--- src/rtl/uart_tx_arbiter_if.sv ---
// Source-side write ports and UART transmitter handshake for uart_tx_arbiter.
// slave = arbiter side, master = sources/transmitter side.
interface uart_tx_arbiter_if #(
  parameter int DEPTH = 16
);
  localparam int LW = $clog2(DEPTH) + 1;

  logic [2:0]    src_wr;
  logic [23:0]   src_din;
  logic [2:0]    src_ready;
  logic          uart_wr;
  logic [7:0]    uart_din;
  logic          uart_ready;
  logic [LW-1:0] level;
  logic          busy;

  modport slave (
    input  src_wr, src_din, uart_ready,
    output src_ready, uart_wr, uart_din, level, busy
  );

  modport master (
    output src_wr, src_din, uart_ready,
    input  src_ready, uart_wr, uart_din, level, busy
  );
endinterface

--- src/rtl/uart_tx_arbiter.sv ---
// Three-source round-robin byte arbiter feeding a FIFO that drains into a UART
// transmitter through a strobe / wait-for-busy / wait-for-idle handshake.
module uart_tx_arbiter #(
  parameter int DEPTH        = 16,
  parameter int WAIT_LOW_MAX = 4
) (
  input  logic              clk,
  input  logic              reset,
  uart_tx_arbiter_if.slave  bus
);
  localparam int AW = $clog2(DEPTH);
  localparam int CW = (WAIT_LOW_MAX < 2) ? 1 : $clog2(WAIT_LOW_MAX);

  typedef enum logic [1:0] {IDLE, ISSUE, WAIT_LOW, WAIT_HIGH} state_t;

  // Reset asserts asynchronously, releases two edges after reset falls.
  logic [1:0] rst_q;
  logic       rst_s;
  always_ff @(posedge clk or posedge reset)
    if (reset) rst_q <= 2'b11;
    else       rst_q <= {rst_q[0], 1'b0};
  assign rst_s = rst_q[1];

  logic [DEPTH-1:0][7:0] mem;
  logic [AW-1:0]         wptr, rptr;
  logic [AW:0]           lvl;
  logic [1:0]            rr_ptr, gnt_idx, k;
  logic [2:0]            gnt;
  logic [2:0][7:0]       src_b;
  logic                  push, pop;
  state_t                state, state_n;
  logic [CW-1:0]         wcnt;
  logic                  uart_wr_q;
  logic [7:0]            uart_din_q;

  function automatic logic [1:0] nxt(input logic [1:0] p);
    return (p == 2'd2) ? 2'd0 : p + 2'd1;
  endfunction

  assign src_b = bus.src_din;

  // Round-robin search starts one past the last accepted source.
  always_comb begin
    gnt     = '0;
    gnt_idx = rr_ptr;
    k       = nxt(rr_ptr);
    if (!rst_s && (lvl < (AW+1)'(DEPTH))) begin
      for (int i = 0; i < 3; i++) begin
        if (gnt == '0 && bus.src_wr[k]) begin
          gnt[k]  = 1'b1;
          gnt_idx = k;
        end
        k = nxt(k);
      end
    end
  end

  assign push = |gnt;

  always_ff @(posedge clk)
    if (push) mem[wptr] <= src_b[gnt_idx];

  always_ff @(posedge clk or posedge rst_s) begin
    if (rst_s) begin
      wptr   <= '0;
      rptr   <= '0;
      lvl    <= '0;
      rr_ptr <= 2'd2;
    end else begin
      if (push) begin
        wptr   <= wptr + AW'(1);
        rr_ptr <= gnt_idx;
      end
      if (pop) rptr <= rptr + AW'(1);
      case ({push, pop})
        2'b10:   lvl <= lvl + (AW+1)'(1);
        2'b01:   lvl <= lvl - (AW+1)'(1);
        default: ;
      endcase
    end
  end

  always_comb begin
    state_n = state;
    pop     = 1'b0;
    case (state)
      IDLE:      if (lvl != '0 && bus.uart_ready) begin
                   state_n = ISSUE;
                   pop     = 1'b1;
                 end
      ISSUE:     state_n = WAIT_LOW;
      // Bounded wait: a transmitter that never drops ready must not stall us.
      WAIT_LOW:  if (!bus.uart_ready || wcnt == CW'(WAIT_LOW_MAX - 1)) state_n = WAIT_HIGH;
      WAIT_HIGH: if (bus.uart_ready) state_n = IDLE;
      default:   state_n = IDLE;
    endcase
  end

  always_ff @(posedge clk or posedge rst_s) begin
    if (rst_s) begin
      state      <= IDLE;
      wcnt       <= '0;
      uart_wr_q  <= 1'b0;
      uart_din_q <= '0;
    end else begin
      state     <= state_n;
      uart_wr_q <= (state_n == ISSUE);
      wcnt      <= (state == WAIT_LOW) ? wcnt + CW'(1) : '0;
      if (pop) uart_din_q <= mem[rptr];
    end
  end

  assign bus.src_ready = gnt;
  assign bus.uart_wr   = uart_wr_q;
  assign bus.uart_din  = uart_din_q;
  assign bus.level     = lvl;
  assign bus.busy      = (lvl != '0) || (state != IDLE);
endmodule
--- src/flat_wrapper.sv ---
// flat-port wrapper written by rule: the top's interface ports become plain ports
module uart_tx_arbiter_flat 
#(
  parameter int DEPTH        = 16,
  parameter int WAIT_LOW_MAX = 4
)
  (clk, reset, bus_src_wr, bus_src_din, bus_uart_ready, bus_src_ready, bus_uart_wr, bus_uart_din, bus_level, bus_busy);
  uart_tx_arbiter_if #(.DEPTH(DEPTH)) bus_i ();
  input  logic clk;
  input  logic reset;
  input wire logic [$bits(bus_i.src_wr)-1:0] bus_src_wr;
  input wire logic [$bits(bus_i.src_din)-1:0] bus_src_din;
  input wire logic [$bits(bus_i.uart_ready)-1:0] bus_uart_ready;
  output wire logic [$bits(bus_i.src_ready)-1:0] bus_src_ready;
  output wire logic [$bits(bus_i.uart_wr)-1:0] bus_uart_wr;
  output wire logic [$bits(bus_i.uart_din)-1:0] bus_uart_din;
  output wire logic [$bits(bus_i.level)-1:0] bus_level;
  output wire logic [$bits(bus_i.busy)-1:0] bus_busy;
  assign bus_i.src_wr = bus_src_wr;
  assign bus_i.src_din = bus_src_din;
  assign bus_i.uart_ready = bus_uart_ready;
  assign bus_src_ready = bus_i.src_ready;
  assign bus_uart_wr = bus_i.uart_wr;
  assign bus_uart_din = bus_i.uart_din;
  assign bus_level = bus_i.level;
  assign bus_busy = bus_i.busy;
  uart_tx_arbiter #(.DEPTH(DEPTH), .WAIT_LOW_MAX(WAIT_LOW_MAX)) u_core (.clk(clk), .reset(reset), .bus(bus_i));
endmodule
--- config.mk ---
export PLATFORM = asap7
export DESIGN_NAME = uart_tx_arbiter_flat
export DESIGN_NICKNAME = d
export VERILOG_FILES = /design/src/rtl/uart_tx_arbiter_if.sv /design/src/rtl/uart_tx_arbiter.sv /design/src/flat_wrapper.sv
export SDC_FILE = /design/constraint.sdc
export NUM_CORES = 1
export LEC_CHECK = 0
export BUFFER_PORTS_ARGS = -buffer_cell BUFx2_ASAP7_75t_R
export CAP_MARGIN = 20
export CORE_MARGIN = 1.2
export CORE_UTILIZATION = 50
export CORNER = BC
export DETAILED_ROUTE_END_ITERATION = 8
export PLACE_DENSITY_LB_ADDON = 0.25
export SLEW_MARGIN = 20
export SYNTH_ARGS = -nofsm -noshare
export SYNTH_HDL_FRONTEND = slang
export SYNTH_SLANG_ARGS = --single-unit
export TNS_END_PERCENT = 10
--- constraint.sdc ---
# times in ps, capacitances in fF
create_clock -name clk -period 820 [get_ports clk]
set_input_delay 41 -clock clk [delete_from_list [all_inputs] [get_ports clk]]
set_output_delay 41 -clock clk [all_outputs]
set_load 5 [all_outputs]
After elaboration in Yosys (flattened, before gate mapping)
Cells that the tools add are included.
W data, S select, Z words.
{"block": "totals", "regBits": 158, "in_bits": 30, "wordCells": 115}
{"block": "classes", "add_sub_neg": 8, "n_lt_le_gt_ge": 11, "n_eq_ne": 10, "mux": 40, "bitwise": 2, "reduce_logical": 19}
{"cell": "$bwmux W128", "count": 1}
{"cell": "$bmux W8 S4", "count": 1}
{"cell": "$demux W8 S4", "count": 1}
{"cell": "$mux W8", "count": 3}
{"cell": "$mux W2", "count": 11}
{"cell": "$mux W3", "count": 6}
{"cell": "$bmux W8 S2", "count": 1}
{"cell": "$eq A2 B2 Y1 const B", "count": 7}
{"cell": "$lt A2 B3 Y1 const B", "count": 4}
{"cell": "$lt A4 B5 Y1 const B", "count": 2}
{"cell": "$pmux W5 S2", "count": 1}
{"cell": "$add A2 B1 Y2 const B", "count": 4}
{"cell": "$add A4 B1 Y4 const B", "count": 2}
{"cell": "$logic_and A1 B1 Y1", "count": 8}
{"cell": "$mux W1", "count": 8}
{"cell": "$pmux W2 S4", "count": 1}
{"cell": "$bmux W1 S2", "count": 3}
{"cell": "$demux W1 S2", "count": 3}
{"cell": "$eq A2 B1 Y1 const B", "count": 3}
{"cell": "$ge A2 B1 Y1 const B", "count": 3}
{"cell": "$logic_not A3 Y1", "count": 2}
{"cell": "$or A3 B3 Y3", "count": 2}
{"cell": "$add A5 B1 Y5 const B", "count": 1}
{"cell": "$lt A5 B5 Y1 const B", "count": 1}
{"cell": "other kinds (8)", "count": 11}

Depth between registers and ports, before layout
Gate-level depths: netlist of run 1.
{"block": "depth", "ltp_word": 19, "ltp_mapped": 12}

Worst setup path after synthesis of run 1
OpenSTA, ideal clock, no wires.
{"block": "synth_path", "kind": "reg2reg", "start": "reg u_core.rst_q[1]", "end": "reg u_core.lvl[3], in the netlist u_core.bus.level[3]", "setup_time_ps": 14.7, "arrival_time_ps": 296.1, "required_time_ps": 805.3, "setup_slack_ps": 509.2, "stages_incl_launch_ff": 10, "period_less_slack_ps": 310.8, "path_cell_list": "DFFASRHQNx1 AND2x4 NAND2x1 AND2x2 FAx1 INVx1 FAx1 AND3x1 AO21x1 XNOR2x2"}
{"block": "synth_between", "elab_chain_len": 6, "elab_cells_between_ends": 8}
{"item": "start, declared", "line_no": "uart_tx_arbiter.sv:17", "rtl": "logic [1:0] rst_q;"}
{"item": "start signal, assigned", "line_no": "uart_tx_arbiter.sv:21", "rtl": "else rst_q <= {rst_q[0], 1'b0};"}
{"item": "$logic_not A1 Y1 (*)", "line_no": "uart_tx_arbiter.sv:47", "rtl": "if (!rst_s && (lvl < (AW+1)'(DEPTH))) begin"}
{"item": "$logic_and A1 B1 Y1 (*)", "line_no": "uart_tx_arbiter.sv:47"}
{"item": "$mux W3 (*)", "line_no": "uart_tx_arbiter.sv:47"}
{"item": "$reduce_or A3 Y1 (*)", "line_no": "uart_tx_arbiter.sv:58", "rtl": "assign push = |gnt;"}
{"item": "$eq A2 B1 Y1 / $eq A2 B2 Y1 (equally long branches)", "line_no": "uart_tx_arbiter.sv:75", "rtl": "case ({push, pop})"}
{"item": "$pmux W5 S2 / $reduce_bool A2 Y1 (equally long branches)"}
{"item": "end signal, assigned", "line_no": "uart_tx_arbiter.sv:76", "rtl": "2'b10: lvl <= lvl + (AW+1)'(1);"}
{"item": "end signal, assigned", "line_no": "uart_tx_arbiter.sv:77", "rtl": "2'b01: lvl <= lvl - (AW+1)'(1);"}
{"item": "end, declared", "line_no": "uart_tx_arbiter.sv:26", "rtl": "logic [AW:0] lvl;"}
Every way passes the cells marked *; elsewhere a longest branch is shown, timed or not.
A chain may end at the register's enable or synchronous reset.

Final worst setup path of run 1
{"block": "layout_path", "start": "reg u_core.rst_q[1]", "end": "reg u_core.mem[14] in the netlist's numbering"}
{"block": "layout_between", "elab_chain_len": 6, "elab_cells_between_ends": 8}
{"item": "$logic_not A1 Y1 (*)", "line_no": "uart_tx_arbiter.sv:47"}
{"item": "$logic_and A1 B1 Y1 (*)", "line_no": "uart_tx_arbiter.sv:47"}
{"item": "$mux W2", "line_no": "uart_tx_arbiter.sv:47"}
{"item": "$bmux W8 S2", "line_no": "uart_tx_arbiter.sv:61", "rtl": "if (push) mem[wptr] <= src_b[gnt_idx];"}
{"item": "$mux W8 (implied by the code)", "line_no": "uart_tx_arbiter.sv:61"}
{"item": "$bwmux W128", "line_no": "uart_tx_arbiter.sv:61"}
{"item": "end signal, assigned by index", "line_no": "uart_tx_arbiter.sv:61"}
{"item": "end, declared", "line_no": "uart_tx_arbiter.sv:24", "rtl": "logic [DEPTH-1:0][7:0] mem;"}
Every way passes the cells marked *; elsewhere a longest branch is shown, timed or not. The select of a mux whose other input is x is not followed.

==> results.json, run 1 <==
{
  "rows": 57,
  "setup_tns_ps": 0,
  "rr_worst_depth": 8,
  "critPathKind": "reg -> reg",
  "nets": 1019,
  "vias_per_cell": 7.89,
  "cts_inserted_buffers": 17,
  "post_cts_resized": 0,
  "p_leak_nw": 82.3,
  "fillCellCount": 1273,
  "drv_cap": 0,
  "synth_common_cells": "AO21x1, NAND2x1, DFFHQNx1",
  "max_freq_ghz": 2.50,
  "synth_cells": 958,
  "grt_busiest_layer": "M2",
  "avgRoutedWirePerCell_um": 2.39,
  "start_util": 0.511,
  "fp.dieH_um": 18.1,
  "rrSetupSlack_ps": 420,
  "cp.required_ps": 878,
  "stdcell_count": 1114,
  "start_kind": "register",
  "drt-initial-drc-count": 233,
  "setup_viol": 0,
  "port_buffers": 47,
  "synth_area_leaders": "DFFHQNx1, AO21x1, OA21x2, NAND2x1, DFFASRHQNx1",
  "cts_tree": "built",
  "p_per_area_nw_per_um2": 12900,
  "synth.avg_cell_area_um2": 0.128,
  "cp_max_fo": 51,
  "r2r_end": "u_core.mem[14]",
  "end_kind": "register",
  "drv_slew": 0,
  "vdd_drop_max_mv": 4.31,
  "use_m3": 0.181,
  "syn_area_um2": 123,
  "dp_hpwl_um": 1660,
  "r2r_start": "u_core.rst_q[1]",
  "ios": 48,
  "vias": 8791,
  "drt_pass1_iterations": 4,
  "yosys_warnings": 1,
  "crit_start": "u_core.rst_q[1]",
  "cts_buffer_depth": 2,
  "synth-seq-area-share": 0.396,
  "grt_pass1_vias": 7546,
  "rsz0062_at_grt": "no",
  "cp-endpoint": "u_core.mem[14]",
  "gr-usage-m2": 0.257,
  "routabilityCongestion": 0.559,
  "fin_crit_ps": 400,
  "grtUsagem4": 0.0246,
  "clock_latency_ps": 64,
  "grt.total_usage": 0.0984,
  "cts_sinks": 158,
  "yosys.area.top_type": "DFFHQNx1",
  "clk_pin_slew_worst_paths_ps": 14,
  "drc": 0,
  "design.die.area_um2": 327,
  "hold_viol_final": 0,
  "status": "complete, no violations",
  "post-place-ws_ps": 423,
  "synth-seq-cells": 158,
  "grt_max_degree": 87,
  "placeableCoreArea_um2": 240,
  "ys.flop_type": "DFFHQNx1",
  "die_x_um": 18.1,
  "routed_wl_um": 2670,
  "yosysUniqueCellTypes": 39,
  "fin_skew_ps": 4.43,
  "yosysMostFrequentCell": "AO21x1",
  "min_period_over_period": 0.488,
  "overflow": 0,
  "cts-root-buf": "BUFx4",
  "worstPathArrival_ps": 458,
  "async_flop_share": 0.190,
  "slew-limit-headroom": 0.303,
  "synth_top_area_frac": 0.304,
  "worstMarginPinSlew_ps": 223,
  "finalWorstSetupSlack_ps": 420,
  "dp.cells": 1078,
  "min_path_type": "in -> async",
  "hold_buffers": 3,
  "ant_nets": 0,
  "n_antenna_cell": 0,
  "htree_levels": 4,
  "drive_above_1_share": 0.330,
  "syn_to_final_growth_pct": 7.41,
  "cts_post_setup_buffers_inserted": 0,
  "final_core_util": 0.549,
  "grt_pass1_wl_um": 4060
}
[critical path, cell delays in order, from the launching register on]
cell and delay, ps:
DFFASRHQNx1 39, BUFx3 39, AND2x4 26, AO21x1 19
AOI211x1 96, BUFx3 61, BUFx16f 32, AO21x1 25
OA21x2 17
[stage by stage]
stage	area (um2)	power, mW	hold WS (ps)
6_report	132	1.70	0.575
5_1_grt	132	1.74	0.697
4_1_cts	132	1.69	0.910
3_5_place_dp	125	1.37	32.1
3_3_place_gp	125	1.37	31.5
2_1_floorplan	124	1.31	30.8
[worst min path at each step]
stage	to	cells after the start	slack, ps	start
CTS	u_core.rst_q[0]	4	0.9	reset
detailed placement	u_core.rst_q[1]	1	32	u_core.rst_q[0]
floorplan	u_core.rst_q[1]	1	31	u_core.rst_q[0]
global route	u_core.rst_q[0]	4	0.7	reset
global placement	u_core.rst_q[1]	1	32	u_core.rst_q[0]
finish	u_core.rst_q[0]	4	0.6	reset
[flip-flops by register name (all words and copies together) (netlist names), 2 cells and up]
register,cells
u_core.rst_q,2
u_core.bus.uart_din,8
u_core.wptr,4
u_core.mem,128
u_core.rr_ptr,2
u_core.bus.level,5
u_core.state,2
u_core.wcnt,2
u_core.rptr,4
[routing by layer]
layer / routed length (um) / part of all wire / vias to the layer above
M4: 292 / 0.11 / 55
M6: 0 / 0 / 0
M5: 48 / 0.018 / 0
M1: - / - / 3316
M3: 1210 / 0.45 / 564
M2: 1110 / 0.42 / 4856
M7: 0 / 0 / -
[where the power goes]
group          switching (mW)  internal, mW  leakage [nW]
Combinational           0.386         0.366          55.2
Sequential              0.104         0.518          21.3
Clock                   0.118         0.203          5.87
[cell usage in the layout (no fill, tap or decap), types with 3 or more instances in the layout]
cell type    synthesis  routed
DFFASRHQNx1         30      30
TIEHIx1              1      30
AOI22x1              8       8
OR2x2                3       3
OA21x2             117     117
BUFx3                3       3
AO21x1             193     193
OR3x1               12      12
AND2x2              77      77
AND3x1              23      23
XNOR2x2             10      10
NAND2x1            130     130
OA22x2              14      14
INVx1               48      49
BUFx4                0       3
OAI22x1              8       8
DFFHQNx1           128     128
BUFx24               0       4
AO221x1             16      16
BUFx10               0      16
OA211x2             17      17
OR5x1                4       4
NOR2x1              20      20
BUFx2               59      52
AND4x1               6       6
[cells by family (layout without fill, tap and decap cells)]
family,after synthesis,in the layout,synth area share
flip-flops,158,158,0.396
AND/OR/NAND/NOR,281,281,0.204
AO/OA/AOI/OAI,381,381,0.314
adder cells (fa/ha/maj),2,2,0.00332
other,2,31,0.000712
buffers and inverters,123,136,0.0671
XOR/XNOR,11,11,0.0144
[area by class of cell]
class | instances | area, um2 | share of cell area
clock inverter | 5 | 0.394 | 0.00298
tie | 31 | 1.36 | 0.0103
clock buffer | 27 | 5.82 | 0.0441
inverter | 49 | 2.16 | 0.0164
sequential | 158 | 48.7 | 0.369
multi-input combinational | 675 | 65.8 | 0.499
timing repair buffer | 55 | 4.37 | 0.0332
tap | 114 | 3.32 | 0.0252
Power figures use the tool's default switching activity.
==> run 2: changes to the inputs <==
clock period = 350 ps   (was 820 ps; I/O delays follow)
==> run 2 against run 1 <==
Clock-buffer cell count shrank 1; largest power group unchanged; die area unchanged; sequential share of layout area about the same.
==> results.json, run 2 (same netlist as run 1, synthesis figures left out) <==
{
  "cts-root-buf": "BUFx4",
  "status": "complete, no violations",
  "p_per_area_nw_per_um2": 29500,
  "holdWs_ps": 1.94,
  "min_period_over_period": 0.917,
  "end_kind": "register",
  "crit_buf_inv": 2,
  "drv_cap": 0,
  "finalPower_mw": 3.89,
  "start_kind": "register",
  "routed_wl_um": 2670,
  "port_buffers": 47,
  "cp_max_fo": 112,
  "p_int_mw": 2.48,
  "grt.total_usage": 0.0986,
  "setup_tns_ps": 0,
  "vias_per_cell": 7.71,
  "power_frac_seq": 0.377,
  "start_util": 0.511,
  "vias": 8642,
  "grt_max_degree": 113,
  "drc": 0,
  "ant_nets": 0,
  "final-seq-area_um2": 48.7,
  "rrSetupSlack_ps": 29,
  "vdd_drop_max_mv": 8.92,
  "cts_inserted_buffers": 17,
  "grt_pass1_wl_um": 4060,
  "max_freq_ghz": 3.12,
  "fillCellCount": 1274,
  "dp.cells": 1082,
  "nets": 1028,
  "r2r_start": "u_core.rst_q[1]",
  "htree_levels": 4,
  "design.die.area_um2": 327,
  "final_common_cell": "AO21x1",
  "most-common-layout-cells": "AO21x1, NAND2x1, DFFHQNx1, OA21x2, AND2x2",
  "overflow": 0,
  "min_to": "u_core.mem[101]",
  "worstPathArrival_ps": 379,
  "routabilityCongestion": 0.558,
  "grt_pass1_vias": 7644,
  "stdcell_count": 1121,
  "rr_worst_depth": 7,
  "drt_pass1_iterations": 4,
  "rsz0062_at_grt": "no",
  "fin_crit_ps": 321,
  "n_antenna_cell": 0,
  "pwr-share-clk": 0.169,
  "cpLargestDelayFamily": "compound AO/OA/AOI/OAI gates",
  "clk_pin_slew_worst_paths_ps": 14,
  "fin_skew_ps": 5.60,
  "placeableCoreArea_um2": 240,
  "cts_tree": "built",
  "p_comb_frac": 0.453,
  "hold_viol_final": 0,
  "switching_share": 0.363,
  "ios": 48,
  "largest_reg_flops": 128,
  "dp_hpwl_um": 1680,
  "p_sw_mw": 1.41,
  "clock_latency_ps": 65,
  "critPathKind": "reg -> reg",
  "cp_cell_sequence": "BUFx3 -> NAND3x1 -> OR3x1 -> AOI211x1 -> BUFx24 -> AO21x1 -> OA22x2",
  "cp.required_ps": 408,
  "fp.dieH_um": 18.1,
  "min_path_type": "in -> reg",
  "multi_input_area_um2": 65.8,
  "die_x_um": 18.1,
  "setup_viol": 0,
  "avgRoutedWirePerCell_um": 2.38,
  "drv_slew": 0,
  "rows": 57,
  "slew-limit-headroom": 0.363,
  "cts_buffer_depth": 2,
  "hp-start": "bus_src_din[21]",
  "cts_post_setup_buffers_inserted": 0,
  "worst_path_largest_cell_delay_ps": 58,
  "regMostFlops": "u_core.mem",
  "final_core_util": 0.549,
  "drive_above_1_share": 0.335,
  "drt-initial-drc-count": 192,
  "p_leak_nw": 82.1,
  "syn_to_final_growth_pct": 7.36,
  "cts_sinks": 158,
  "r2r_end": "u_core.mem[46]",
  "worstMarginPinSlew_ps": 204,
  "hold_depth": 3,
  "slowest_stage": "DFFASRHQNx1"
}
-- run 2: layout make-up --
cell class	count	share of cell area
multi-input cells	675	0.499
flip-flops and latches	158	0.369
well taps	114	0.0252
tie cells	31	0.0103
clock buffers	26	0.0378
repair buffers	64	0.0398
inverters	49	0.0164
clock inverters	4	0.00221
-- run 2: what timing repair did --
item                                   CTS  global route
gates resized for setup                  0             0
hold buffers                             9             0
endpoints found under the hold margin    5             0
setup endpoints to repair                0             0
-- run 2: power groups by stage --
stage	Combinational, mW	Clock [mW]	Sequential [mW]
floorplan	1.64	0	1.43
global placement	1.74	0	1.49
detailed placement	1.75	0	1.49
CTS	1.76	0.659	1.47
global route	1.83	0.682	1.48
finish	1.76	0.658	1.47
-- run 2: worst max path at each step --
stage,start,endpoint,depth (start not counted)
after floorplan,u_core.rst_q[1],u_core.bus.level[3],9
after global placement,u_core.bus.level[4],u_core.bus.level[3],10
after detailed placement,u_core.bus.level[4],u_core.bus.level[3],10
after CTS,u_core.bus.level[4],u_core.bus.level[3],10
after global routing,u_core.rst_q[1],u_core.mem[46],7
final,u_core.rst_q[1],u_core.mem[46],7
-- run 2: through the flow --
| step | worst slack (ps) | cell area [um2] |
|---|---|---|
| 2_1_floorplan | 39.2 | 124 |
| 3_3_place_gp | 81.2 | 126 |
| 3_5_place_dp | 75.7 | 126 |
| 4_1_cts | 71.7 | 132 |
| 5_1_grt | 28.4 | 132 |
| 6_report | 29.1 | 132 |
-- run 2: metal layers --
| layer | up-vias | wire, um | track usage |
|---|---|---|---|
| M6 | 0 | 0 | 0 |
| M2 | 4792 | 1110 | 0.251 |
| M7 | - | 0 | 0 |
| M1 | 3332 | - | - |
| M3 | 488 | 1250 | 0.189 |
| M5 | 0 | 24 | 0.0114 |
| M4 | 30 | 296 | 0.0305 |
-- run 2: tightest hold or removal path, cell delays in order --
cell and delay [ps]:
BUFx2 23, AO21x1 21, OA21x2 16
==> run 3: changes to the inputs <==
RECOVER_POWER = 100   (was default)
==> run 3 against run 2 <==
First-iteration DRC count decreased by 0.52%; cell count unchanged; clock-buffer cell count unchanged; critical path type unchanged; largest cell class unchanged; global-route usage stayed put.
==> results.json, run 3 (same netlist as run 1, synthesis figures left out) <==
{
  "most-common-layout-cells": "AO21x1, NAND2x1, DFFHQNx1, OA21x2, AND2x2",
  "fin_skew_ps": 5.60,
  "min_path_type": "in -> reg",
  "rrSetupSlack_ps": 33,
  "ant_nets": 0,
  "vias": 8661,
  "final-seq-area_um2": 48.7,
  "cp-endpoint": "u_core.mem[46]",
  "fp.dieH_um": 18.1,
  "max_freq_ghz": 3.16,
  "cts_sinks": 158,
  "htree_levels": 4,
  "status": "complete, no violations",
  "cts-root-buf": "BUFx4",
  "r2r_end": "u_core.mem[46]",
  "r2r_start": "u_core.rst_q[1]",
  "syn_to_final_growth_pct": 7.25,
  "placeableCoreArea_um2": 240,
  "grt_max_degree": 113,
  "clock_latency_ps": 65,
  "start_kind": "register",
  "drv_cap": 0,
  "drt-initial-drc-count": 191,
  "cts_inserted_buffers": 17,
  "regMostFlops": "u_core.mem",
  "ios": 48,
  "slew-limit-headroom": 0.385,
  "cp_max_fo": 112,
  "worst_path_largest_cell_delay_ps": 56,
  "grt.total_usage": 0.0986,
  "drv_slew": 0,
  "start_util": 0.511,
  "fin_crit_ps": 317,
  "cp_cell_sequence": "BUFx3 -> NAND3x1 -> OR3x1 -> AOI211x1 -> BUFx24 -> AO21x1 -> OA22x2",
  "vias_per_cell": 7.73,
  "p_leak_nw": 81.9,
  "cts_buffer_depth": 2,
  "setup_tns_ps": 0,
  "design_area_um2": 132,
  "overflow": 0,
  "dp_hpwl_um": 1680,
  "avgRoutedWirePerCell_um": 2.38,
  "grt_pass1_wl_um": 4060,
  "final_common_cell": "AO21x1",
  "design.die.area_um2": 327,
  "routabilityCongestion": 0.558,
  "routed_wl_um": 2670,
  "port_buffers": 47,
  "slowest_stage": "DFFASRHQNx1",
  "rsz0062_at_grt": "no",
  "hold_viol_final": 0,
  "largest_reg_flops": 128,
  "end_kind": "register",
  "p_per_area_nw_per_um2": 29500,
  "critPathKind": "reg -> reg",
  "multi_input_area_um2": 65.7,
  "fillCellCount": 1275,
  "min_period_over_period": 0.905,
  "crit_start": "u_core.rst_q[1]",
  "rows": 57,
  "placed_area_um2": 126,
  "grt_pass1_vias": 7644,
  "vdd_drop_max_mv": 8.92,
  "worstPathArrival_ps": 375,
  "drive_above_1_share": 0.333,
  "worstMarginPinSlew_ps": 197,
  "cts_tree": "built",
  "die_x_um": 18.1,
  "setup_viol": 0,
  "rr_worst_depth": 7,
  "clk_pin_slew_worst_paths_ps": 14,
  "n_antenna_cell": 0,
  "drc": 0,
  "cp.required_ps": 408,
  "nets": 1028,
  "drt_pass1_iterations": 4
}
==> run 3: layout make-up <==
type	count	share of cell area
inverters	49	0.0163
flip-flops and latches	158	0.370
multi-input cells	675	0.499
tie cells	31	0.0103
well taps	114	0.0252
clock buffers	26	0.0379
clock inverters	4	0.00221
repair buffers	64	0.0395
==> run 3: worst min-delay path by stage <==
stage,startpoint,endpoint,slack [ps],cells after the start
floorplan,reset,u_core.rst_q[0],8,1
global placement,reset,u_core.rst_q[1],27,2
detailed placement,reset,u_core.rst_q[1],27,2
CTS,bus_src_din[19],u_core.mem[99],3,3
global route,bus_src_din[21],u_core.mem[117],1,3
finish,bus_src_din[21],u_core.mem[101],2,3
==> run 3: stage by stage <==
step | util | instances | setup slack, ps | power [mW] | hold WS (ps)
global placement | 0.524 | 1082 | 81.2 | 3.23 | 27.3
floorplan | - | 987 | 39.2 | 3.07 | 7.79
detailed placement | 0.524 | 1082 | 75.7 | 3.24 | 27.2
global route | 0.548 | 1121 | 30.6 | 3.99 | 1.43
finish | 0.548 | 1121 | 33.2 | 3.88 | 1.92
CTS | 0.549 | 1121 | 71.7 | 3.88 | 3.45
==> run 3: layer usage <==
metal | part of all wire | track usage | routed length [um] | up-vias
M1 | - | - | - | 3332
M2 | 0.41 | 0.251 | 1100 | 4802
M3 | 0.47 | 0.189 | 1250 | 497
M4 | 0.11 | 0.0305 | 295 | 30
M5 | 0.0090 | 0.0114 | 24 | 0
M6 | 0 | 0 | 0 | 0
M7 | 0 | 0 | 0 | -
==> run 3: worst max-delay path, delay by kind of cell (launching register included) <==
family	cells	cell delay, ps
simple gates	2	44
buf+inv	2	69
flops	1	56
compound gates	3	77
==> run 3: power breakdown <==
part           total (mW)  internal, mW  switching [mW]
registers            1.47          1.21           0.253
logic                1.76         0.863           0.895
clock network       0.659         0.398           0.260
total                3.88          2.48            1.41
==> run 3: what timing repair did <==
action	in CTS	in global routing
hold endpoints to repair	5	0
gates resized for setup	0	0
hold buffers	9	0
setup buffers	0	0
